This run uses the ASAP7 PDK with modified .lib files. The gates' delay, capacitance and power values were changed, so the results differ from those of the original ASAP7. The other PDK files (.lef, .gds, wire RC) are unchanged.

==> config.mk <==
export PLATFORM = asap7
export DESIGN_NAME = pulse_channel
export DESIGN_NICKNAME = d
export VERILOG_FILES = /design/src/rtl/pulse_channel.sv
export SDC_FILE = /design/constraint.sdc
export NUM_CORES = 1
export LEC_CHECK = 0
export ABC_AREA = 1
export BUFFER_PORTS_ARGS = -buffer_cell BUFx2_ASAP7_75t_R
export CAP_MARGIN = 20
export CORE_ASPECT_RATIO = 0.75
export CORE_MARGIN = 2
export CORE_UTILIZATION = 50
export CORNER = WC
export DETAILED_ROUTE_END_ITERATION = 10
export PLACE_DENSITY = 0.72
export SLEW_MARGIN = 20
export SYNTH_ARGS = -nofsm -noshare
export SYNTH_HDL_FRONTEND = slang
export SYNTH_SLANG_ARGS = --single-unit
export WC_NLDM_LIB_FILES = /design/modified/asap7sc7p5t_AO_RVT_SS_nldm_211120.lib /design/modified/asap7sc7p5t_INVBUF_RVT_SS_nldm_220122.lib /design/modified/asap7sc7p5t_OA_RVT_SS_nldm_211120.lib /design/modified/asap7sc7p5t_SIMPLE_RVT_SS_nldm_211120.lib /design/modified/asap7sc7p5t_SEQ_RVT_SS_nldm_220123.lib
==> constraint.sdc <==
# times in ps, capacitances in fF
create_clock -name I_BITCLK -period 1365 [get_ports I_BITCLK]
set_input_delay 273 -clock I_BITCLK [delete_from_list [all_inputs] [get_ports I_BITCLK]]
set_output_delay 273 -clock I_BITCLK [all_outputs]
set_load 0.5 [all_outputs]
==> src/rtl/pulse_channel.sv <==
// rtl/pulse_channel.sv - square-wave sound channel with length counter, volume envelope and optional sweep
module pulse_channel #(
   parameter int SAMPLE_W  = 20,
   parameter int HAS_SWEEP = 1,
   parameter int AMP_SHIFT = 2
) (
   input  logic                I_BITCLK,
   input  logic                I_RESET,
   input  logic                I_STROBE,
   input  logic                I_FTICK,
   input  logic                I_FS_TICK,
   input  logic                I_TRIGGER,
   input  logic [10:0]         I_FREQUENCY,
   input  logic [1:0]          I_DUTY_CYCLE,
   input  logic [3:0]          I_VOLUME,
   input  logic                I_ENV_DIR,
   input  logic [2:0]          I_ENV_PERIOD,
   input  logic [5:0]          I_LENGTH,
   input  logic                I_LENGTH_EN,
   input  logic [2:0]          I_SWEEP_PERIOD,
   input  logic                I_SWEEP_DIR,
   input  logic [2:0]          I_SWEEP_SHIFT,
   input  logic                I_WAVEFORM_EN,
   output logic [SAMPLE_W-1:0] O_SAMPLE,
   output logic                O_ACTIVE,
   output logic [10:0]         O_FREQ_CUR
);

   localparam longint unsigned FULL_SCALE = (64'd1 << (SAMPLE_W - 1)) - 64'd1;

   logic [SAMPLE_W-1:0] amp_tbl [16];

   for (genvar g = 0; g < 16; g++) begin : g_amp
      localparam longint unsigned AMP_VAL = ((FULL_SCALE * 64'(g)) / 64'd15) >> AMP_SHIFT;
      assign amp_tbl[g] = AMP_VAL[SAMPLE_W-1:0];
   end

   logic [11:0] timer;
   logic [2:0]  pos;
   logic [2:0]  fs_step;
   logic [6:0]  len_cnt;
   logic [3:0]  vol;
   logic [2:0]  env_cnt;
   logic [10:0] shadow;
   logic [3:0]  sweep_cnt;
   logic        sweep_on;

   function automatic logic [11:0] sweep_calc(input logic [10:0] base, input logic [2:0] n,
                                              input logic sub);
      logic [11:0] delta;
      delta = {1'b0, base} >> n;
      return sub ? ({1'b0, base} - delta) : ({1'b0, base} + delta);
   endfunction

   logic [11:0]         sw_next;
   logic [11:0]         sw_trig;
   logic                sw_ovf;
   logic                trig_ovf;
   logic                len_clk;
   logic                sweep_clk;
   logic                env_clk;
   logic [2:0]          duty_thr;
   logic                high;
   logic [SAMPLE_W-1:0] amp;
   logic [3:0]          sweep_reload;

   assign sw_next      = sweep_calc(shadow, I_SWEEP_SHIFT, I_SWEEP_DIR);
   assign sw_ovf       = !I_SWEEP_DIR && sw_next[11];
   // The trigger-time overflow check runs on the frequency being loaded, not the old shadow
   assign sw_trig      = sweep_calc(I_FREQUENCY, I_SWEEP_SHIFT, I_SWEEP_DIR);
   assign trig_ovf     = (HAS_SWEEP != 0) && (I_SWEEP_SHIFT != 3'd0) && !I_SWEEP_DIR && sw_trig[11];
   assign len_clk      = I_FS_TICK && !fs_step[0];
   assign sweep_clk    = I_FS_TICK && (fs_step[1:0] == 2'b10);
   assign env_clk      = I_FS_TICK && (fs_step == 3'd7);
   assign sweep_reload = (I_SWEEP_PERIOD == 3'd0) ? 4'd8 : {1'b0, I_SWEEP_PERIOD};

   always_comb begin
      duty_thr = 3'd1;
      case (I_DUTY_CYCLE)
         2'b00:   duty_thr = 3'd1;
         2'b01:   duty_thr = 3'd2;
         2'b10:   duty_thr = 3'd4;
         default: duty_thr = 3'd6;
      endcase
   end

   assign high = pos < duty_thr;
   assign amp  = amp_tbl[vol];

   always_ff @(posedge I_BITCLK) begin
      if (I_RESET) begin
         O_SAMPLE   <= '0;
         O_ACTIVE   <= 1'b0;
         O_FREQ_CUR <= '0;
         timer      <= '0;
         pos        <= '0;
         fs_step    <= '0;
         len_cnt    <= '0;
         vol        <= '0;
         env_cnt    <= '0;
         shadow     <= '0;
         sweep_cnt  <= '0;
         sweep_on   <= 1'b0;
      end else begin
         if (I_STROBE)
            O_SAMPLE <= (O_ACTIVE && I_WAVEFORM_EN) ? (high ? amp : -amp) : '0;
         if (HAS_SWEEP == 0)
            O_FREQ_CUR <= I_FREQUENCY;

         if (I_TRIGGER) begin
            pos     <= '0;
            timer   <= 12'd2048 - {1'b0, I_FREQUENCY};
            len_cnt <= 7'd64 - {1'b0, I_LENGTH};
            vol     <= I_VOLUME;
            env_cnt <= I_ENV_PERIOD;
            if (HAS_SWEEP != 0) begin
               shadow     <= I_FREQUENCY;
               O_FREQ_CUR <= I_FREQUENCY;
               sweep_cnt  <= sweep_reload;
               sweep_on   <= (I_SWEEP_PERIOD != 3'd0) || (I_SWEEP_SHIFT != 3'd0);
            end
            O_ACTIVE <= !((I_VOLUME == 4'd0) && !I_ENV_DIR) && !trig_ovf;
         end else begin
            if (I_FTICK) begin
               if (timer <= 12'd1) begin
                  timer <= 12'd2048 - {1'b0, O_FREQ_CUR};
                  pos   <= pos + 3'd1;
               end else begin
                  timer <= timer - 12'd1;
               end
            end
            if (I_FS_TICK)
               fs_step <= fs_step + 3'd1;

            // Length, envelope and sweep only advance while the channel is playing
            if (O_ACTIVE) begin
               if (len_clk && I_LENGTH_EN && (len_cnt != 7'd0)) begin
                  len_cnt <= len_cnt - 7'd1;
                  if (len_cnt == 7'd1)
                     O_ACTIVE <= 1'b0;
               end
               if (env_clk && (I_ENV_PERIOD != 3'd0)) begin
                  if (env_cnt <= 3'd1) begin
                     env_cnt <= I_ENV_PERIOD;
                     if (I_ENV_DIR && (vol != 4'd15))
                        vol <= vol + 4'd1;
                     else if (!I_ENV_DIR && (vol != 4'd0))
                        vol <= vol - 4'd1;
                  end else begin
                     env_cnt <= env_cnt - 3'd1;
                  end
               end
               if ((HAS_SWEEP != 0) && sweep_clk) begin
                  if (sweep_cnt <= 4'd1) begin
                     sweep_cnt <= sweep_reload;
                     if (sweep_on && (I_SWEEP_PERIOD != 3'd0)) begin
                        if (sw_ovf) begin
                           O_ACTIVE <= 1'b0;
                        end else if (I_SWEEP_SHIFT != 3'd0) begin
                           shadow     <= sw_next[10:0];
                           O_FREQ_CUR <= sw_next[10:0];
                        end
                     end
                  end else begin
                     sweep_cnt <= sweep_cnt - 4'd1;
                  end
               end
            end
         end
      end
   end

endmodule

==> asap7_excerpts/config.mk <==
# Some lines of asap7/config.mk
# A value set with ?= is a default, which the design's own settings replace.
export DONT_USE_CELLS          = *x1p*_ASAP7* *xp*_ASAP7*
export DONT_USE_CELLS          += SDF* ICG*
export MIN_ROUTING_LAYER       ?= M2
export MIN_CLK_ROUTING_LAYER   ?= M4
export MAX_ROUTING_LAYER       ?= M7
==> asap7_excerpts/tech.lef <==
# Some lines of asap7/lef/asap7_tech_1x_201209.lef
LAYER M2
  TYPE ROUTING ;
  DIRECTION HORIZONTAL ;
  WIDTH 0.018 ;
  PITCH 0.045 0.036 ;
END M2
LAYER M3
  TYPE ROUTING ;
  DIRECTION VERTICAL ;
  PITCH 0.036 ;
  WIDTH 0.018 ;
END M3
LAYER M4
  TYPE ROUTING ;
  DIRECTION HORIZONTAL ;
  PITCH 0.048 ;
  WIDTH 0.024 ;
END M4
LAYER M5
  TYPE ROUTING ;
  DIRECTION VERTICAL ;
  PITCH 0.048 ;
  WIDTH 0.024 ;
END M5
LAYER M6
  TYPE ROUTING ;
  DIRECTION HORIZONTAL ;
  PITCH 0.064 ;
  WIDTH 0.032 ;
END M6
LAYER M7
  TYPE ROUTING ;
  DIRECTION VERTICAL ;
  PITCH 0.064 ;
  WIDTH 0.032 ;
  TYPE ROUTING ;
  DIRECTION VERTICAL ;
END M7
# Some lines of asap7/lef/asap7sc7p5t_28_R_1x_220121a.lef
SITE asap7sc7p5t
  CLASS CORE ;
  SIZE 0.054 BY 0.270 ;
END asap7sc7p5t
==> asap7_excerpts/setRC.tcl <==
# Some lines of asap7/setRC.tcl
# kohm/um and fF/um, for estimates until the routed wires are extracted.
set_layer_rc -layer M2 -resistance 4.62311E-02 -capacitance 1.84542E-01
set_layer_rc -layer M3 -resistance 3.63251E-02 -capacitance 1.53955E-01
set_layer_rc -layer M4 -resistance 2.03083E-02 -capacitance 1.89434E-01
set_layer_rc -layer M5 -resistance 1.93005E-02 -capacitance 1.71593E-01
set_layer_rc -layer M6 -resistance 1.18619E-02 -capacitance 1.76146E-01
set_layer_rc -layer M7 -resistance 1.25311E-02 -capacitance 1.47030E-01
set_wire_rc -signal -resistance 3.23151E-02 -capacitance 1.73323E-01
set_wire_rc -clock -resistance 5.13971E-02 -capacitance 1.44549E-01
==> asap7_excerpts/modified/cells.lib <==
/* Modified .lib (not the original ASAP7 values) */
/* An excerpt, not the whole library; the values are the modified ones that the flow read. Cells:
   for some kinds of gate, the type with the most total area after synthesis of run 1. It also
   covers part of the worst setup path after synthesis of run 1. Delay tables are given for some
   arcs of that path, cut to the rows and columns near its slews and loads. Where several tables fit
   an arc's edges, the slowest sets its delay; tables that set no delay on this path are left out.
   The other tables are samples, cut to their first index points. All files have the units and
   conditions of the first. Other cells, attributes and tables are omitted. */
/* /design/modified/asap7sc7p5t_AO_RVT_SS_nldm_211120.lib (modified) */
library (asap7sc7p5t_AO_RVT_SS_nldm_211120) {
  delay_model : table_lookup;
  capacitive_load_unit (1,ff);
  leakage_power_unit : "1pW";
  time_unit : "1ps";
  voltage_unit : "1V";
  nom_voltage : 0.63;
  lu_table_template (delay_template_7x7_x1) {
    variable_1 : input_net_transition;
    variable_2 : total_output_net_capacitance;
  }
  power_lut_template (power_template_7x7_x1) {
    variable_1 : input_transition_time;
    variable_2 : total_output_net_capacitance;
  }
  cell (AOI21x1_ASAP7_75t_R) {
    area : 0.11664;
    leakage_power () {
      value : 1555.54;
    }
    pin (Y) {
      direction : output;
      function : "(!A1 * !B) + (!A2 * !B)";
      timing () {
        related_pin : "B";
        timing_sense : negative_unate;
        timing_type : combinational;
        when : "(A1 * !A2)";
        cell_rise (delay_template_7x7_x1) {
          index_1 ("20, 40");
          index_2 ("0.72, 1.44, 2.88");
          values ( \
            "14.025, 17.4169, 24.1246", \
            "17.7083, 21.8571, 28.646" \
          );
        }
      }
      internal_power () {
        related_pin : "B";
        when : "(!A1 * !A2)";
        rise_power (power_template_7x7_x1) {
          index_1 ("5, 10, 20");
          index_2 ("0.36, 0.72, 1.44");
          values ( \
            "0.116378, 0.117803, 0.119189", \
            "0.114373, 0.115128, 0.11709", \
            "0.112058, 0.112802, 0.113668" \
          );
        }
      }
    }
    pin (A1) {
      direction : input;
      capacitance : 1.1221;
      rise_capacitance : 1.11268;
      fall_capacitance : 1.1221;
    }
    pin (A2) {
      direction : input;
      capacitance : 0.965034;
      rise_capacitance : 0.965034;
      fall_capacitance : 0.962582;
    }
    pin (B) {
      direction : input;
      capacitance : 1.16232;
      rise_capacitance : 1.16232;
      fall_capacitance : 1.16002;
    }
  }
}
/* /design/modified/asap7sc7p5t_INVBUF_RVT_SS_nldm_220122.lib (modified) */
library (asap7sc7p5t_INVBUF_RVT_SS_nldm_211120) {
  lu_table_template (delay_template_7x7_x1) {
    variable_1 : input_net_transition;
    variable_2 : total_output_net_capacitance;
  }
  cell (BUFx2_ASAP7_75t_R) {
    area : 0.0729;
    leakage_power () {
      value : 1829.32;
    }
    pin (Y) {
      direction : output;
      function : "A";
    }
    pin (A) {
      direction : input;
      capacitance : 0.66858;
      rise_capacitance : 0.66858;
      fall_capacitance : 0.668415;
    }
  }
  cell (BUFx6f_ASAP7_75t_R) {
    area : 0.1458;
    pin (Y) {
      direction : output;
      function : "A";
      timing () {
        related_pin : "A";
        timing_sense : positive_unate;
        timing_type : combinational;
        cell_rise (delay_template_7x7_x1) {
          index_1 ("5, 10, 20, 40, 80");
          index_2 ("5.76, 11.52, 23.04");
          values ( \
            "21.646, 27.6272, 38.9387", \
            "23.3961, 29.3274, 40.6579", \
            "26.5634, 32.494, 43.7997", \
            "32.4063, 38.4224, 49.7201", \
            "40.8421, 46.9436, 58.2856" \
          );
        }
      }
    }
    pin (A) {
      direction : input;
      capacitance : 1.4774;
      rise_capacitance : 1.4774;
      fall_capacitance : 1.47579;
    }
  }
  cell (INVx1_ASAP7_75t_R) {
    area : 0.04374;
    leakage_power () {
      value : 926.377;
    }
    pin (Y) {
      direction : output;
      function : "!A";
      timing () {
        related_pin : "A";
        timing_sense : negative_unate;
        timing_type : combinational;
        cell_rise (delay_template_7x7_x1) {
          index_1 ("5, 10, 20");
          index_2 ("0.72, 1.44, 2.88");
          values ( \
            "7.7501, 11.4062, 18.6254", \
            "9.13029, 12.8116, 20.0391", \
            "11.8638, 15.6225, 22.8662" \
          );
        }
      }
    }
    pin (A) {
      direction : input;
      capacitance : 0.810272;
      rise_capacitance : 0.810272;
      fall_capacitance : 0.809357;
    }
  }
}
/* /design/modified/asap7sc7p5t_OA_RVT_SS_nldm_211120.lib (modified) */
library (asap7sc7p5t_OA_RVT_SS_nldm_211120) {
  lu_table_template (delay_template_7x7_x1) {
    variable_1 : input_net_transition;
    variable_2 : total_output_net_capacitance;
  }
  cell (OAI21x1_ASAP7_75t_R) {
    area : 0.11664;
    leakage_power () {
      value : 1412.82;
    }
    pin (Y) {
      direction : output;
      function : "(!A1 * !A2) + (!B)";
      timing () {
        related_pin : "A2";
        timing_sense : negative_unate;
        timing_type : combinational;
        cell_fall (delay_template_7x7_x1) {
          index_1 ("10, 20, 40");
          index_2 ("1.44, 2.88, 5.76, 11.52");
          values ( \
            "11.5127, 16.1836, 25.5078, 44.076", \
            "13.505, 18.1538, 27.4991, 46.099", \
            "16.8195, 22.0426, 31.4897, 49.9777" \
          );
        }
      }
    }
    pin (A1) {
      direction : input;
      capacitance : 1.54236;
      rise_capacitance : 1.54236;
      fall_capacitance : 1.52772;
    }
    pin (A2) {
      direction : input;
      capacitance : 1.31155;
      rise_capacitance : 1.31155;
      fall_capacitance : 1.30875;
    }
    pin (B) {
      direction : input;
      capacitance : 1.75134;
      rise_capacitance : 1.74996;
      fall_capacitance : 1.75134;
    }
  }
}
/* /design/modified/asap7sc7p5t_SIMPLE_RVT_SS_nldm_211120.lib (modified) */
library (asap7sc7p5t_SIMPLE_RVT_SS_nldm_211120) {
  lu_table_template (delay_template_7x7_x1) {
    variable_1 : input_net_transition;
    variable_2 : total_output_net_capacitance;
  }
  power_lut_template (power_template_7x7_x1) {
    variable_1 : input_transition_time;
    variable_2 : total_output_net_capacitance;
  }
  cell (AND2x2_ASAP7_75t_R) {
    area : 0.08748;
    leakage_power () {
      value : 2958.58;
    }
    pin (Y) {
      direction : output;
      function : "(A * B)";
      timing () {
        related_pin : "A";
        timing_sense : positive_unate;
        timing_type : combinational;
        cell_rise (delay_template_7x7_x1) {
          index_1 ("5, 10");
          index_2 ("1.44, 2.88, 5.76");
          values ( \
            "26.0651, 31.2914, 40.4966", \
            "27.3786, 32.6023, 41.8139" \
          );
        }
      }
    }
    pin (A) {
      direction : input;
      capacitance : 0.608595;
      rise_capacitance : 0.608595;
      fall_capacitance : 0.594529;
    }
    pin (B) {
      direction : input;
      capacitance : 0.666928;
      rise_capacitance : 0.666248;
      fall_capacitance : 0.666928;
    }
  }
  cell (FAx1_ASAP7_75t_R) {
    area : 0.20412;
    leakage_power () {
      value : 3535.11;
    }
    pin (CON) {
      direction : output;
      function : "(!A * !B) + (!A * !CI) + (!B * !CI)";
      timing () {
        related_pin : "B";
        timing_sense : negative_unate;
        timing_type : combinational;
        when : "(!A * CI)";
        cell_rise (delay_template_7x7_x1) {
          index_1 ("5, 10, 20");
          index_2 ("1.44, 2.88, 5.76, 11.52");
          values ( \
            "24.571, 35.6593, 57.6468, 101.402", \
            "25.2652, 36.4149, 58.4341, 102.251", \
            "26.9055, 38.2695, 60.2424, 104.135" \
          );
        }
      }
    }
    pin (SN) {
      direction : output;
      function : "(A * B * !CI) + (A * !B * CI) + (!A * B * CI) + (!A * !B * !CI)";
    }
    pin (A) {
      direction : input;
      capacitance : 2.10177;
      rise_capacitance : 2.10177;
      fall_capacitance : 2.09765;
    }
    pin (B) {
      direction : input;
      capacitance : 2.29971;
      rise_capacitance : 2.29844;
      fall_capacitance : 2.29971;
    }
    pin (CI) {
      direction : input;
      capacitance : 1.74512;
      rise_capacitance : 1.73937;
      fall_capacitance : 1.74512;
    }
  }
  cell (NAND2x1_ASAP7_75t_R) {
    area : 0.08748;
    leakage_power () {
      value : 1132.09;
    }
    pin (Y) {
      direction : output;
      function : "(!A) + (!B)";
      timing () {
        related_pin : "B";
        timing_sense : negative_unate;
        timing_type : combinational;
        cell_fall (delay_template_7x7_x1) {
          index_1 ("20, 40, 80");
          index_2 ("0.72, 1.44, 2.88, 5.76");
          values ( \
            "12.9697, 16.4551, 22.4891, 34.5105", \
            "16.7411, 21.5274, 29.0622, 41.3551", \
            "21.4298, 27.9955, 38.4145, 53.8226" \
          );
        }
      }
    }
    pin (A) {
      direction : input;
      capacitance : 1.08213;
      rise_capacitance : 1.08213;
      fall_capacitance : 1.04413;
    }
    pin (B) {
      direction : input;
      capacitance : 1.0816;
      rise_capacitance : 1.08149;
      fall_capacitance : 1.0816;
    }
  }
  cell (NOR2x1_ASAP7_75t_R) {
    area : 0.08748;
    leakage_power () {
      value : 1528.36;
    }
    pin (Y) {
      direction : output;
      function : "(!A * !B)";
      timing () {
        related_pin : "A";
        timing_sense : negative_unate;
        timing_type : combinational;
        cell_fall (delay_template_7x7_x1) {
          index_1 ("40, 80, 160");
          index_2 ("0.72, 1.44");
          values ( \
            "20.1099, 24.0932", \
            "27.695, 33.0486", \
            "38.5206, 45.9074" \
          );
        }
      }
      internal_power () {
        related_pin : "B";
        rise_power (power_template_7x7_x1) {
          index_1 ("5, 10");
          index_2 ("0.72, 1.44, 2.88");
          values ( \
            "0.14325, 0.145335, 0.14648", \
            "0.13941, 0.14191, 0.144002" \
          );
        }
      }
    }
    pin (A) {
      direction : input;
      capacitance : 1.20346;
      rise_capacitance : 1.16876;
      fall_capacitance : 1.20346;
    }
    pin (B) {
      direction : input;
      capacitance : 1.22324;
      rise_capacitance : 1.22324;
      fall_capacitance : 1.22103;
    }
  }
  cell (OR3x1_ASAP7_75t_R) {
    area : 0.08748;
    leakage_power () {
      value : 1526.21;
    }
    pin (Y) {
      direction : output;
      function : "(A) + (B) + (C)";
      timing () {
        related_pin : "A";
        timing_sense : positive_unate;
        timing_type : combinational;
        cell_rise (delay_template_7x7_x1) {
          index_1 ("5, 10");
          index_2 ("0.72, 1.44");
          values ( \
            "14.6306, 18.3371", \
            "15.957, 19.6816" \
          );
        }
      }
    }
    pin (A) {
      direction : input;
      capacitance : 0.587622;
      rise_capacitance : 0.587622;
      fall_capacitance : 0.58683;
    }
    pin (B) {
      direction : input;
      capacitance : 0.546666;
      rise_capacitance : 0.539611;
      fall_capacitance : 0.546666;
    }
    pin (C) {
      direction : input;
      capacitance : 0.547224;
      rise_capacitance : 0.537664;
      fall_capacitance : 0.547224;
    }
  }
  cell (XNOR2x2_ASAP7_75t_R) {
    area : 0.16038;
    pin (Y) {
      direction : output;
      function : "(A * B) + (!A * !B)";
      timing () {
        related_pin : "B";
        timing_sense : negative_unate;
        timing_type : combinational;
        when : "!A";
        cell_fall (delay_template_7x7_x1) {
          index_1 ("40, 80, 160");
          index_2 ("1.44, 2.88");
          values ( \
            "43.5694, 47.5505", \
            "49.056, 53.0141", \
            "57.3556, 61.316" \
          );
        }
      }
    }
    pin (A) {
      direction : input;
      capacitance : 1.28111;
      rise_capacitance : 1.27996;
      fall_capacitance : 1.28111;
    }
    pin (B) {
      direction : input;
      capacitance : 1.21948;
      rise_capacitance : 1.21948;
      fall_capacitance : 1.09858;
    }
  }
  cell (XOR2x2_ASAP7_75t_R) {
    area : 0.16038;
    leakage_power () {
      value : 4246.07;
    }
    pin (Y) {
      direction : output;
      function : "(A * !B) + (!A * B)";
    }
    pin (A) {
      direction : input;
      capacitance : 1.2031;
      rise_capacitance : 1.11258;
      fall_capacitance : 1.2031;
    }
    pin (B) {
      direction : input;
      capacitance : 1.27964;
      rise_capacitance : 1.27964;
      fall_capacitance : 1.26828;
    }
  }
}
/* /design/modified/asap7sc7p5t_SEQ_RVT_SS_nldm_220123.lib (modified) */
library (asap7sc7p5t_SEQ_RVT_SS_nldm_220123) {
  lu_table_template (delay_template_7x7) {
    variable_1 : input_net_transition;
    variable_2 : total_output_net_capacitance;
  }
  power_lut_template (passive_power_template_7x1) {
    variable_1 : input_transition_time;
  }
  cell (DFFHQNx1_ASAP7_75t_R) {
    area : 0.2916;
    leakage_power () {
      value : 1920.43;
    }
    pin (QN) {
      direction : output;
      function : "IQN";
      timing () {
        related_pin : "CLK";
        timing_sense : non_unate;
        timing_type : rising_edge;
        cell_rise (delay_template_7x7) {
          index_1 ("5, 10, 20");
          index_2 ("0.72, 1.44, 2.88");
          values ( \
            "53.7369, 59.6971, 69.4565", \
            "55.1464, 61.1025, 70.8665", \
            "58.0169, 63.9692, 73.7296" \
          );
        }
      }
    }
    pin (CLK) {
      direction : input;
      capacitance : 0.451104;
      rise_capacitance : 0.451033;
      fall_capacitance : 0.451104;
      internal_power () {
        when : "(!D * !QN)";
        fall_power (passive_power_template_7x1) {
          index_1 ("5, 10");
          values ( \
            "0.374581, 0.372835" \
          );
        }
      }
    }
    pin (D) {
      direction : input;
      capacitance : 0.529973;
      rise_capacitance : 0.529973;
      fall_capacitance : 0.523844;
    }
    ff (IQN,IQNN) {
      clocked_on : "CLK";
      next_state : "!D";
    }
  }
}
# results with the modified .lib
Cells and area after synthesis of run 1, for the excerpt's cell types --
Cells by type:
- DFFHQNx1 | count 59, area of all instances 17.204 sq um
- AOI21x1 | count 91, area of all instances 10.614 sq um
- NOR2x1 | count 90, area of all instances 7.873 sq um
- NAND2x1 | count 86, area of all instances 7.523 sq um
- OAI21x1 | count 53, area of all instances 6.182 sq um
- AND2x2 | count 62, area of all instances 5.424 sq um
- XOR2x2 | count 28, area of all instances 4.491 sq um
- INVx1 | count 100, area of all instances 4.374 sq um
- BUFx2 | count 47, area of all instances 3.426 sq um
- OR3x1 | count 34, area of all instances 2.974 sq um
- FAx1 | count 5, area of all instances 1.021 sq um
- XNOR2x2 | count 5, area of all instances 0.802 sq um
- BUFx6f | count 4, area of all instances 0.583 sq um
- types not in the excerpt (28) | count 285, area of all instances 30.399 sq um
- all cells | count 949, area of all instances 102.891 sq um

Worst setup path after synthesis of run 1, arc by arc --
Ideal clock, no wire load.
Start of the path: kind input to register, arrival at the input port 273.0 ps
Arc by arc:
- BUFx6f | arc A -> Y, transitions rise -> rise, input slew 0.0 ps, fanout 5, load 8.06 fF, arc delay 22.3 ps, output arrival 295.3 ps
- BUFx4f | arc A -> Y, transitions rise -> rise, input slew 22.4 ps, fanout 10, load 12.85 fF, arc delay 41.4 ps, output arrival 336.7 ps
- BUFx2 | arc A -> Y, transitions rise -> rise, input slew 45.6 ps, fanout 10, load 9.40 fF, arc delay 57.8 ps, output arrival 394.5 ps
- OAI21x1 | arc B -> Y, transitions rise -> fall, input slew 64.1 ps, fanout 1, load 1.12 fF, arc delay 20.9 ps, output arrival 415.4 ps
- AOI21x1 | arc A1 -> Y, transitions fall -> rise, input slew 22.4 ps, fanout 1, load 1.22 fF, arc delay 15.8 ps, output arrival 431.2 ps
- NOR2x1 | arc B -> Y, transitions rise -> fall, input slew 26.5 ps, fanout 2, load 2.23 fF, arc delay 21.7 ps, output arrival 452.9 ps
- AOI21x1 | arc A2 -> Y, transitions fall -> rise, input slew 26.9 ps, fanout 5, load 5.48 fF, arc delay 36.7 ps, output arrival 489.6 ps
- XNOR2x2 | arc B -> Y, transitions rise -> fall, input slew 63.8 ps, fanout 1, load 2.30 fF, arc delay 49.2 ps, output arrival 538.8 ps
- FAx1 | arc B -> CON, transitions fall -> rise, input slew 16.5 ps, fanout 3, load 3.99 fF, arc delay 46.1 ps, output arrival 584.9 ps
- NOR2x1 | arc A -> Y, transitions rise -> fall, input slew 87.7 ps, fanout 1, load 1.16 fF, arc delay 32.1 ps, output arrival 617.0 ps
- AOI21x1 | arc B -> Y, transitions fall -> rise, input slew 31.4 ps, fanout 1, load 1.31 fF, arc delay 19.3 ps, output arrival 636.3 ps
- OAI21x1 | arc A2 -> Y, transitions rise -> fall, input slew 24.3 ps, fanout 2, load 1.80 fF, arc delay 15.4 ps, output arrival 651.7 ps
- NOR2x1 | arc A -> Y, transitions fall -> rise, input slew 19.7 ps, fanout 2, load 1.85 fF, arc delay 21.8 ps, output arrival 673.5 ps
- OAI21x1 | arc A2 -> Y, transitions rise -> fall, input slew 28.6 ps, fanout 3, load 3.22 fF, arc delay 20.9 ps, output arrival 694.4 ps
- OAI21x1 | arc A2 -> Y, transitions fall -> rise, input slew 28.7 ps, fanout 3, load 2.65 fF, arc delay 24.8 ps, output arrival 719.2 ps
- NAND2x1 | arc B -> Y, transitions rise -> fall, input slew 37.4 ps, fanout 2, load 1.63 fF, arc delay 21.8 ps, output arrival 741.0 ps
- AOI21x1 | arc A2 -> Y, transitions fall -> rise, input slew 24.6 ps, fanout 8, load 5.99 fF, arc delay 38.6 ps, output arrival 779.6 ps
- BUFx6f | arc A -> Y, transitions rise -> rise, input slew 68.7 ps, fanout 10, load 10.72 fF, arc delay 43.7 ps, output arrival 823.3 ps
- NAND2x1 | arc B -> Y, transitions rise -> fall, input slew 29.2 ps, fanout 1, load 1.12 fF, arc delay 17.0 ps, output arrival 840.3 ps
- AOI21x1 | arc A1 -> Y, transitions fall -> rise, input slew 21.4 ps, fanout 1, load 0.53 fF, arc delay 12.2 ps, output arrival 852.5 ps
At the end point: arrival time 852.5 ps, required time 1341.6 ps, slack 489.1 ps

# results with the modified .lib
==> results of run 1 <==
[synth_stat cells, types with 2 or more instances]
master | count | share of area
INVx1 | 100 | 0.043
AOI21x1 | 91 | 0.10
NOR2x1 | 90 | 0.077
AO21x1 | 89 | 0.076
NAND2x1 | 86 | 0.073
AND2x2 | 62 | 0.053
DFFHQNx1 | 59 | 0.17
OAI21x1 | 53 | 0.060
AND3x1 | 49 | 0.042
BUFx2 | 47 | 0.033
OA21x2 | 40 | 0.040
OR3x1 | 34 | 0.029
XOR2x2 | 28 | 0.044
OA211x2 | 13 | 0.015
AOI211x1 | 11 | 0.019
NAND3x1 | 8 | 0.012
AOI22x1 | 7 | 0.0099
INVx2 | 7 | 0.0040
OR2x2 | 7 | 0.0060
AND4x1 | 6 | 0.0060
AO32x1 | 6 | 0.0068
BUFx3 | 6 | 0.0051
NOR2x2 | 6 | 0.0085
FAx1 | 5 | 0.0099
XNOR2x2 | 5 | 0.0078
BUFx6f | 4 | 0.0057
AND5x1 | 3 | 0.0034
BUFx12f | 3 | 0.0077
MAJx2 | 3 | 0.0038
AO221x1 | 2 | 0.0028
AO22x1 | 2 | 0.0026
AO31x2 | 2 | 0.0045
AOI221x1 | 2 | 0.0040
BUFx4f | 2 | 0.0023
NAND2x2 | 2 | 0.0028
NOR3x1 | 2 | 0.0031
OA22x2 | 2 | 0.0028
OR4x1 | 2 | 0.0020
[layout make-up]
class,instances,area share
tap,90,0.0245
timing repair buffer,78,0.0531
clock buffer,13,0.0156
inverter,108,0.0459
multi-input combinational,719,0.699
sequential,59,0.160
clock inverter,3,0.00163
[power by group]
group / switching [W] / internal, W / total (W)
Sequential: 0.00000552 / 0.0000364 / 0.0000420
Combinational: 0.0000470 / 0.0000236 / 0.0000717
Clock: 0.0000169 / 0.0000113 / 0.0000283
[state kept, by name (all words and copies together), names as in the netlist]
register,cells
fs_step,3
len_cnt,7
O_SAMPLE,10
timer,12
sweep_on,1
vol,4
shadow,11
pos,3
sweep_cnt,4
env_cnt,3
O_ACTIVE,1
[cells in the final DEF (no fill, tap or decap), types with 3 or more instances in the layout]
cell	count
OAI21x1	53
BUFx2	77
OR2x2	7
NOR2x1	90
AOI211x1	11
XNOR2x2	5
XOR2x2	28
BUFx4	9
AND5x1	3
NAND3x1	8
INVx1	101
NAND2x1	86
OA211x2	13
AOI22x1	7
INVx2	8
AOI21x1	91
AO21x1	89
NOR2x2	6
FAx1	5
MAJx2	3
OA21x2	40
DFFHQNx1	59
OR3x1	34
AND4x1	6
AND3x1	49
AND2x2	62
AO32x1	6
[worst max path at each step]
stage | start | end | slack, ps
2_1_floorplan | I_SWEEP_SHIFT[1] | shadow[1] | 489
3_3_place_gp | I_SWEEP_SHIFT[1] | shadow[1] | 296
3_5_place_dp | I_SWEEP_SHIFT[1] | shadow[9] | 280
4_1_cts | I_SWEEP_SHIFT[1] | shadow[9] | 366
5_1_grt | I_SWEEP_SHIFT[1] | shadow[5] | 330
6_report | I_SWEEP_SHIFT[1] | shadow[4] | 357
[cells by family after synthesis]
group | after synthesis | synth area share
DFF | 59 | 0.167
AOI/OAI and AO/OA | 320 | 0.345
buffers and inverters | 171 | 0.104
and+or+nand+nor | 358 | 0.318
xor gates and xnor gates | 33 | 0.0514
adders and majority gates | 8 | 0.0137
[stage by stage]
step,hold WS [ps],power (W),util,instances
after floorplan,65.7,0.000107,-,949
after global placement,68.0,0.000114,0.527,1054
after detailed placement,68.8,0.000115,0.527,1054
after CTS,69.0,0.000142,0.536,1070
after global routing,73.0,0.000147,0.536,1070
final,69.1,0.000142,0.536,1070
[worst max-delay path: stages]
cell and delay, ps:
BUFx2 83, INVx2 142, OAI21x1 44, AOI21x1 28, NOR2x1 32, AOI21x1 40
XNOR2x2 52, FAx1 48, NOR2x1 34, AOI21x1 20, OAI21x1 16, NOR2x1 24
OAI21x1 23, OAI21x1 27, NAND2x1 23, AOI21x1 89, NAND2x1 36, AOI21x1 15
[per-layer routing]
| layer | vias to the layer above | global-route usage | share of wire |
|---|---|---|---|
| M2 | 4259 | 0.203 | 0.44 |
| M5 | 0 | 0.0180 | 0.032 |
| M4 | 49 | 0.0224 | 0.10 |
| M6 | 0 | 0 | 0 |
| M3 | 395 | 0.138 | 0.42 |
| M7 | - | 0 | 0 |
| M1 | 3222 | - | - |
==> impl.org, run 1 <==
** Cells and area
- Diodes inserted :: 0
- Summing all multi-input logic gate instances after layout gives around 75 sq um.
- Compared with the post-synthesis result, the final layout area differs by 4.29%.
- The filler cells instantiated in the layout total 1176.
- Final nets :: between 1000 and 1500
- The sequential cells in the finished layout cover a total of between 15 and 20 sq um.
- After routing the design area is 107 sq um.
- In the final layout, the share of cells above drive strength 1 is 0.277.

** Global routing
- Pin count of the biggest net entering global routing :: 35
- The via count of the first global-routing pass came to 7045.
- Overflow left after global routing :: 0
- Wire length of the first global-routing pass :: 3500 microns
- Across every metal layer, demand over resource in global routing totals 0.0785.

** Timing
- Fin crit share :: 0.739
- Total Neg Setup Slack :: 0 ps
- Slew Limit Fails :: 0
- Setup repair after global routing left no endpoint under its margin.
- The number of hold violations in the final report came to 0.
- Setup violations remaining at the end of the flow were counted as 0.
- Setup slack on the critical path of the routed design comes to ~360 ps.
- Across the routed clock network, the largest skew measured is 7.38 ps.
- For the pin with the worst max-slew slack, the measured transition is about 240 ps.
- Fmax achieved :: around 990 MHz
- Clock period minus final worst setup slack :: ~1000 ps
- Max transition margin :: 0.250

** Setup path
- Worst Path Required :: 1426 ps
- Startpoint of the worst-slack reg-to-reg timing path :: shadow[7]
- In this run the worst path has a maximum fanout of 29.
- Data on the critical path arrives at its endpoint at approximately 1100 ps.
- Capturing point of the worst reg2reg path :: shadow[4]
- Type of element launching the critical path :: primary input
- Critical path type :: in -> reg
- Setup slack on the worst reg-to-reg path comes out at between 600 and 700 ps.
- Worst R2R Path Depth :: 18
- STA classifies the critical path endpoint as a register.

** Die
- In this run the core area contains between 40 and 50 standard-cell rows.
- 74 I/O pins were placed.
- Die Y-Extent :: ~16 microns
- Die width :: between 20 and 25 microns
- The floorplan step defined a die boundary enclosing 338 sq um.
- For this configuration, the core starts out at a cell density of 0.514.
- Core Footprint :: between 200 and 250 sq um

** Routing
- Wire segments on M4 add up to ~230 microns in the final route.
- WL/cell :: around 2.1 microns
- The first detailed-routing pass ran for 3 iterations.
- DRC Markers :: 0
- Wire segments on M3 add up to between 900 and 1000 microns in the final route.
- Per-cell via count in the routed design :: 7.41
- The first routing iteration left 210 violations.
- Total wire length :: around 2200 microns
- Detailed routing inserted a total of about 7900 vias.
- The count of nets left with antenna violations once routing finished came out at 0.
- Routed length on M2 :: ~980 microns

** CTS
- The tree built by TritonCTS fans out to 59 sinks.
- The number of clock buffers added by TritonCTS is 9.
- Depth of the CTS H-tree :: 3
- Clock Tree Root :: BUFx4
- The number of setup buffers added after CTS is 0.
- Buffers from clock root to sink, at most :: 2
- Number of hold-repair buffers added at the cts stage :: 0
- TritonCTS built the clock tree.
- Clock-pin slew was measured on the worst setup and hold paths at a little under 30 ps.
- Cts repair resizes :: 0
- For the worst-skew pair, the clock arrives at the later sink with an insertion delay of ~86 ps.

** Yosys
- Async SR Flop Fraction :: 0
- Synthesis instantiated 41 different standard cells from the library.
- Total number of yosys warnings :: 1
- In this run the cell area of the synthesized design comes to 103 sq um.
- Post-synth top flop :: DFFHQNx1
- The number of nets in the synthesized netlist is around 1000.
- After synthesis the netlist holds a flip-flop and latch count of between 50 and 60.
- Number of cells produced by synthesis :: 949
- Post-synthesis sequential area ratio :: 0.167
- Dividing the synthesized area by the synthesized cell count gives approximately 0.11 sq um.

** Worst hold path
- Along the worst hold path, the cell count comes to 1.
- In this run the worst hold path is classified as reg -> reg.
- Hold-critical path endpoint :: len_cnt[5]
- Origin of the worst min-delay path :: len_cnt[5]

** Placed design
- RePlAce Congestion :: 0.578
- Worst slack at placement :: 280 ps
- Final HPWL from detailed placement :: roughly 1800 microns
- In this run the cell area measured after placement is between 100 and 150 sq um.
- The count of buffers added on input and output ports is 73.

** Power and ir drop
- In this run the power density over the cells is between 1000 and 1500 nW/um^2.
- IR analysis of the VDD net gives a maximum drop of about 0.5 mV.
- For this design the static power due to leakage is approximately 1200 nW.

** Job
- Max-cap violations :: 0

** Run status
- The run finished with clean final reports.
Note: power is estimated with default switching activity, not from simulation.
==> run 2: changes to the inputs <==
- ABC_AREA: 1 -> 0
- PLACE_DENSITY: 0.72 -> 0.74
- clock period: 1365 -> 880 ps (I/O delays scaled with it)
# results with the modified .lib
==> impl.org, run 2 <==
** Run status
- The flow ran to the end, and the final reports show no timing, DRC or antenna violations.

** Worst hold path
- Hold-critical path endpoint :: sweep_cnt[2]
- Count of cells along the worst hold path :: 2 (+1)
- Origin of the worst min-delay path :: sweep_cnt[2]
- The min-delay analysis places its worst path in the category reg -> reg.

** Yosys
- Xor and xnor area share after synthesis :: 0.0944 (+0.0429)
- The post-synthesis instance total came to 879 (-7.4%).
- Cell area after synthesis :: 102 sq um (-0.88%)
- Post-synthesis sequential element count :: 59 (unchanged)
- Number of distinct standard cells referenced by the synthesized netlist :: 45 (+9.8%)
- Post-synth top flop :: DFFHQNx1
- Area contributors post-synth :: DFFHQNx1 17%, XNOR2x2 6.8%, OA211x2 6.4%
- By count the netlist is led by 61 x OR3x1, 59 x AND2x2, 59 x DFFHQNx1.
- Top-count cell post-synth :: OR3x1
- Fraction of the mapped netlist area in adder cells :: 0.0126 (-0.00116)
- The average cell area after synthesis came to 0.116 sq um (+7.0%).
- Area share of the leading cell type in the synthesized netlist :: 0.169 (+0.00148)
- The share of the synthesized area in compound gates (AO/OA/AOI/OAI) was 0.324 (-0.0218).
- The sequential-to-total area share from yosys stat came to 0.169 (+0.00148).
- Async SR Flop Fraction :: 0 (unchanged)
- Syn nets :: 926 (-7.0%)
- After synthesis, the largest family of logic cells by area is compound AO/OA/AOI/OAI gates.
- Total number of yosys warnings :: 1 (unchanged)
- The simple-gate area share of the yosys netlist was 0.320 (+0.00168).
- Cell taking the most area after synthesis :: DFFHQNx1

** CTS
- TritonCTS built the clock tree.
- The number of buffers between clock root and the deepest sink was 2 (unchanged).
- The clock latency reported for the late side of the worst-skew pair is 85 ps (about the same).
- TritonCTS buffer count :: 9 (unchanged)
- The count of H-tree levels built during CTS was 3 (unchanged).
- Clock input transition at the sequential cells of the worst setup and hold paths :: 29 ps (about the same)
- The number of setup buffers added after CTS is 0 (unchanged).
- Cts repair resizes :: 0 (unchanged)
- The root buffer cell chosen for the clock tree is BUFx4.
- Number of sinks handled by clock tree synthesis :: 59 (unchanged)
- The hold buffer count at cts came to 0 (unchanged).

** Placed design
- The total half-perimeter wirelength after legalization and detailed placement was 1840 microns (+3.0%).
- Cell total after placement :: 996 (-5.5%)
- The placed instance area came to 106 sq um (+0.86%).
- Total of buffers placed on input and output ports :: 73 (unchanged)
- The pre-CTS setup slack is 32.2 ps (-248 ps).
- RePlAce Congestion :: 0.593 (+2.5%)

** Timing
- Clock period minus final worst setup slack :: 768 ps
- The relative max-transition margin came to 0.253 (+0.00238).
- Setup repair after global routing left no endpoint under its margin.
- The final worst clock skew was 7.67 ps (+0.291 ps).
- The max-slew violation count is 0 (unchanged).
- Hold violation count in the final report :: 0 (unchanged)
- The transition at the pin with the smallest max-transition slack was 239 ps (-0.761 ps).
- The final worst slack is 112 ps (-245 ps).
- Of the available clock period, the critical path in the final layout requires 0.873.
- Total Neg Setup Slack :: 0 ps (unchanged)
- The total of endpoints with negative setup slack in the final report came to 0 (unchanged).
- Static timing analysis puts the maximum clock frequency at approximately 1300 MHz.

** Cells and area
- Diodes inserted :: 0 (unchanged)
- Footprint of the multi-input gates :: 76.5 sq um (+2.1%)
- The design area was 108 sq um (+0.50%).
- Most frequent cells in the layout :: 92 x BUFx2, 61 x OR3x1, 59 x DFFHQNx1, 59 x AND2x2, 57 x NAND2x1
- Most common cell after layout, fill and taps aside :: BUFx2
- The final non-filler cell total came to 1012 (-5.4%).
- Compared with the post-synthesis result, the final layout area differs by 5.75%.
- FF/Latch Area :: 17.2 sq um (unchanged)
- Number of filler cells placed in the layout :: 1136 (-3.4%)
- The flip-flop count of the largest register, all copies and words added was 12 (unchanged).
- In the final layout, the registers with the most flip-flops are timer: 12 flops, shadow: 11 flops, O_SAMPLE: 10 flops.
- timer holds more flip-flops than any other register.
- Layout cell share with drive strength beyond 1 :: 0.403 (+0.127)
- Final nets :: 964 (-5.7%)

** Setup path
- Worst R2R Path Depth :: 18 (unchanged)
- The register-to-register path setup slack came to 130 ps (-494 ps).
- Type of element launching the critical path :: primary input
- The worst setup path is of the in -> reg kind.
- The data arrival time at the worst-slack endpoint came to 845 ps (-224 ps).
- The endpoint identified for the worst register-to-register timing path is shadow[8].
- The maximum fanout count along the critical path was 12 (-59%).
- The worst register-to-register path begins at shadow[6].
- STA classifies the critical path endpoint as a register.
- The required arrival time at the worst endpoint was 957 ps (-469 ps).

** Routing
- Via count :: 8470 (+6.9%)
- Per-cell via count in the routed design :: 8.37 (+13%)
- The wire length after detailed routing is 2370 microns (+6.9%).
- WL/cell :: 2.34 microns (+13%)
- Remaining number of nets flagged by the antenna check after routing :: 0 (unchanged)
- First-pass DRT Iterations :: 4 (+1)
- The DRC marker count from the first detailed-route iteration is 241 (+15%).
- DRC Markers :: 0 (unchanged)

** Power and ir drop
- Pwr dens :: 1860 nW/um^2 (+40%)
- The overall power came to 0.000200 W (+41%).
- The static leakage power came to 1220 nW (+2.1%).
- The maximum vdd ir drop was 1.26 mV (+160%).

** Global routing
- Overflow left after global routing :: 0 (unchanged)
- The maximum number of pins on one net before global-route repair came to 60 (+71%).
- The first-pass GRT wire length was 3680 microns (+5.0%).
- The via count of the first global-routing pass came to 7252 (+2.9%).
- The global routing usage summed across all routing layers is 0.0835 (+0.00504).

** Die
- Die Y-Extent :: 16.4 microns (-0.33%)
- The floorplan die area is 335 sq um (-0.69%).
- The starting density of the core was 0.511 (-0.00284).
- Cell Rows :: 45 (unchanged)
- The core outline area was 199 sq um (-0.33%).
- The horizontal extent of the die came to 20.5 microns (-0.35%).
- Number of top-level pins :: 74 (unchanged)

** Job
- Max-cap violations :: 0 (unchanged)
-- run 2: critical path: stages --
cell and delay (ps):
BUFx2 38, INVx2 34, OA211x2 53, AOI21x1 19, NAND2x1 15, OA21x2 29, NAND2x1 22, XNOR2x2 44
FAx1 29, FAx1 32, INVx1 29, AO221x1 35, OA21x2 24, AND4x1 49, MAJx2 30, AO211x2 38
AOI211x1 61, OA211x2 50, OR3x1 34
-- run 2: per-layer routing --
metal / routed length, microns / GRT usage / vias to the layer above
M7: 0 / 0 / -
M6: 0 / 0 / 0
M5: 59 / 0.0163 / 2
M4: 312 / 0.0222 / 55
M3: 1030 / 0.146 / 543
M2: 971 / 0.223 / 4610
M1: - / - / 3260
-- run 2: cell type report --
type,count,share of cell area
clock buffers,11,0.0107
well taps,90,0.0243
repair buffers,96,0.0662
clock inverters,5,0.00311
inverters,62,0.0264
multi-input cells,689,0.710
flip-flops and latches,59,0.160
-- run 2: cells by family (layout without fill, tap and decap cells) --
| logic type | count (synthesis) | count (layout) |
|---|---|---|
| fa+ha+maj | 7 | 7 |
| simple gates | 351 | 351 |
| compound gates | 271 | 271 |
| flops | 59 | 59 |
| xor+xnor | 60 | 60 |
| buf+inv | 131 | 174 |
-- run 2: how the worst max path moves through the flow --
stage | slack (ps) | start | depth (start not counted) | to
after floorplan | 57 | I_SWEEP_SHIFT[2] | 19 | shadow[6]
after global placement | 36 | I_SWEEP_SHIFT[0] | 19 | shadow[8]
after detailed placement | 32 | I_SWEEP_SHIFT[0] | 19 | shadow[6]
after CTS | 119 | I_SWEEP_SHIFT[0] | 19 | shadow[8]
after global routing | 93 | I_SWEEP_SHIFT[0] | 19 | shadow[8]
final | 112 | I_SWEEP_SHIFT[0] | 19 | shadow[8]
-- run 2: report_power, final --
part	total, W	leakage, nW	internal (W)	switching, W
combinational	0.0000974	1100	0.0000365	0.0000598
clock	0.0000391	24.1	0.0000127	0.0000263
sequential	0.0000637	98.2	0.0000557	0.00000784
total	0.000200	1220	0.000105	0.0000940
-- run 2: stage by stage --
stage / hold slack (ps) / utilization
floorplan: 69.4 / -
global placement: 71.3 / 0.533
detailed placement: 73.2 / 0.533
CTS: 73.3 / 0.541
global route: 74.2 / 0.541
finish: 73.4 / 0.541
==> run 3: changes to the inputs <==
- GPL_TIMING_DRIVEN: unset -> 0
- SLEW_MARGIN: 20 -> unset
# results with the modified .lib
==> impl.org, run 3 (synthesis gave the netlist of run 2 again) <==
** Routing
- The routed length per instance was 2.47 microns (+5.3%).
- Total wire length :: 2590 microns (+9.2%)
- The DRC marker count from the first detailed-route iteration was 244 (+1.2%).
- The remaining design rule violation count is 0 (unchanged).
- The remaining antenna violation count came to 0 (unchanged).
- The total via count after detailed routing was 8858 (+4.6%).
- Per-cell via count in the routed design :: 8.44 (+0.80%)
- The number of detailed-route iterations in the first pass was 4 (unchanged).

** Setup path
- In this design, the largest share of critical-path delay is due to compound AO/OA/AOI/OAI gates.
- Data arrival at the endpoint of the critical path :: 909 ps (+64 ps)
- Critical path capture point type :: register
- Largest fanout on the critical path :: 10 (-2)
- Maximum single-stage delay on the critical path :: 66 ps (+5 ps)
- Worst Path Required :: 956 ps (about the same)
- Critical path type :: in -> reg
- The endpoint identified for the worst register-to-register timing path is shadow[10].
- Count of buffer and inverter cells on the critical path :: 4 (+1)
- Critical-path cell with the highest stage delay :: AOI211x1
- The register-to-register path setup slack is 119 ps (-10 ps).
- Walking the worst path, the cells encountered are BUFx2, BUFx2, BUFx2, AOI21x1, NAND2x1, OA21x2, NAND2x1, XNOR2x2, FAx1, FAx1, INVx1, AO221x1, OA21x2, AND4x1, MAJx2, AO211x2, AOI211x1, OA211x2, OR3x1.
- The worst reg-to-reg path cell count came to 19 (+1).
- Type of element launching the critical path :: primary input
- In this run the critical register-to-register path is launched from shadow[5].
- Most common cell on crit path :: BUFx2

** Cells and area
- Layout cell share with drive strength beyond 1 :: 0.425 (+0.0215)
- The top cell types in the final layout, fill and taps aside, are 123 x BUFx2, 61 x OR3x1, 59 x DFFHQNx1, 59 x AND2x2, 58 x INVx1.
- Largest Register :: timer
- Footprint of the multi-input gates :: 76.5 sq um (unchanged)
- In the final layout, the registers with the most flip-flops are timer: 12 flops, shadow: 11 flops, O_SAMPLE: 10 flops.
- The combined flip-flop and latch cell area is 17.2 sq um (unchanged).
- Final non-filler cell area :: 111 sq um (+2.9%)
- Leaving out fill and tap cells, the most frequent cell in the layout is BUFx2.
- Max FFs per register :: 12 (unchanged)
- The total inserted antenna cells came to 0 (unchanged).
- The filler cell count in the final layout was 1107 (-2.6%).
- From synthesis to final layout, the design area changed by 8.84%.
- The final non-filler cell total is 1050 (+3.8%).
- The net count of the finished layout is 1003 (+4.0%).

** Die
- The y dimension of the die came to 16.4 microns (unchanged).
- The starting density of the core was 0.511 (unchanged).
- The floorplan die area was 335 sq um (unchanged).
- The row count is 45 (unchanged).
- The core outline area was 199 sq um (unchanged).
- The horizontal extent of the die came to 20.5 microns (unchanged).
- The I/O pin count was 74 (unchanged).

** Placed design
- The total half-perimeter wirelength after legalization and detailed placement is 2060 microns (+12%).
- The total of buffers placed on input and output ports was 66 (-9.6%).
- RePlAce Congestion :: 0.619 (+4.5%)
- The placed instance area is 109 sq um (+2.9%).
- Cell total after placement :: 1035 (+3.9%)
- Worst slack at placement :: -29.7 ps (-62.0 ps)

** Timing
- The minimum clock period came to 833 ps (+64.8 ps).
- Fin crit share :: 0.946 (+0.0736)
- The fmax was 1200 MHz (-7.8%).
- The final worst clock skew came to 6.11 ps (-1.57 ps).
- The final worst slack was 47.3 ps (-64.8 ps).
- The max-slew violation count is 0 (unchanged).
- Max transition margin :: 0.490 (+0.237)
- Transition time at the pin with the least slew margin :: 163 ps (-75.8 ps)
- Hold violation count in the final report :: 0 (unchanged)
- RSZ-0062 raised after global routing :: no
- Setup violations, final :: 0 (unchanged)

** Power and ir drop
- The combinational fraction of design power is 0.506 (+0.019).
- The relative contribution of sequential cells to total power was 0.302 (-0.016).
- Tot Pwr :: 0.000203 W (+1.7%)
- Clk network pwr share :: 0.193 (-0.002)
- The cell-internal power was 0.000108 W (+2.8%).
- The static leakage power was 1280 nW (+5.1%).
- Pwr dens :: 1830 nW/um^2 (-1.2%)
- VDD IR max :: 1.03 mV (-18%)
- Switching part of the total :: 0.464 (-0.00588)
- The switching power came to 0.0000944 W (+0.39%).

** Global routing
- Global route hottest layer :: M2
- Wire length of the first global-routing pass :: 3930 microns (+7.0%)
- M3 routing resource usage after global routing :: 0.163 (+0.0168)
- Via count of the first global-routing pass :: 7583 (+4.6%)
- The global routing usage summed across all routing layers is 0.0908 (+0.00730).
- Overflow left after global routing :: 0 (unchanged)
- GR Util M2 :: 0.237 (+0.0141)
- The M4 global-route usage is 0.0241 (+0.00198).
- The maximum number of pins on one net before global-route repair was 11 (-82%).

** CTS
- The number of buffers between clock root and the deepest sink was 2 (unchanged).
- TritonCTS built the clock tree.
- TritonCTS buffer count :: 9 (unchanged)
- Clock network latency to the later pin of the worst-skew pair :: 84 ps (-2 ps)
- The cell sitting at the root of the clock tree is a BUFx4.
- Number of sinks handled by clock tree synthesis :: 59 (unchanged)
- Cts repair resizes :: 0 (unchanged)
- Clock input transition at the sequential cells of the worst setup and hold paths :: 29 ps (about the same)
- The hold buffer count at cts is 0 (unchanged).
- Depth of the CTS H-tree :: 3 (unchanged)
- Number of post-CTS setup repair buffers :: 0 (unchanged)

** Run status
- Outcome :: finished, final reports clean

** Worst hold path
- The worst hold path belongs to the class reg -> reg.
- Count of cells along the worst hold path :: 2 (unchanged)
- Hold-critical path endpoint :: sweep_cnt[2]
- In this run the most critical hold path is launched from sweep_cnt[2].

** Job
- The max-cap violation count was 0 (unchanged).
-- run 3: changes by cell type in the layout (fill, tap and decap cells not counted), sizes merged --
cell,previous run,this run
INV,67,65
BUF,107,147
-- run 3: worst min-delay path: stages, from the launching register on --
cell and delay, ps:
DFFHQNx1 61, OR3x1 20, AOI21x1 9
-- run 3: final cells by class --
cell class | count | area share
Tap cell | 90 | 0.0236
Timing Repair Buffer | 66 | 0.0433
Buffer | 69 | 0.0487
Inverter | 62 | 0.0255
Sequential cell | 59 | 0.155
Clock buffer | 12 | 0.0127
Multi-Input combinational cell | 689 | 0.690
Clock inverter | 3 | 0.00144
-- run 3: stage by stage --
| step | TNS [ps] | hold slack [ps] | utilization |
|---|---|---|---|
| 2_1_floorplan | 0 | 69.4 | - |
| 3_3_place_gp | -230 | 70.4 | 0.549 |
| 3_5_place_dp | -260 | 72.8 | 0.549 |
| 4_1_cts | 0 | 73.0 | 0.557 |
| 5_1_grt | 0 | 74.9 | 0.557 |
| 6_report | 0 | 72.1 | 0.557 |
-- run 3: power by group through the flow --
stage / registers (W) / logic [W] / clock network, W
final: 0.0000614 / 0.000103 / 0.0000392
after detailed placement: 0.0000631 / 0.000102 / 0
after floorplan: 0.0000625 / 0.0000868 / 0
after CTS: 0.0000614 / 0.000102 / 0.0000395
after global routing: 0.0000617 / 0.000107 / 0.0000415
after global placement: 0.0000631 / 0.000101 / 0
-- run 3: worst max path at each step --
stage	startpoint	endpoint	slack, ps	cells past startpoint
final	I_SWEEP_SHIFT[0]	shadow[8]	47	19
after global routing	I_SWEEP_SHIFT[0]	shadow[6]	30	20
after CTS	I_SWEEP_SHIFT[0]	shadow[8]	58	19
after detailed placement	I_SWEEP_SHIFT[0]	shadow[6]	-30	20
after global placement	I_SWEEP_SHIFT[0]	shadow[6]	-27	20
after floorplan	I_SWEEP_SHIFT[2]	shadow[6]	57	19
-- run 3: layer usage --
metal | routed length (microns) | vias up
M7 | 0 | -
M2 | 1040 | 4815
M1 | - | 3337
M4 | 358 | 62
M6 | 0 | 0
M5 | 65 | 0
M3 | 1120 | 644
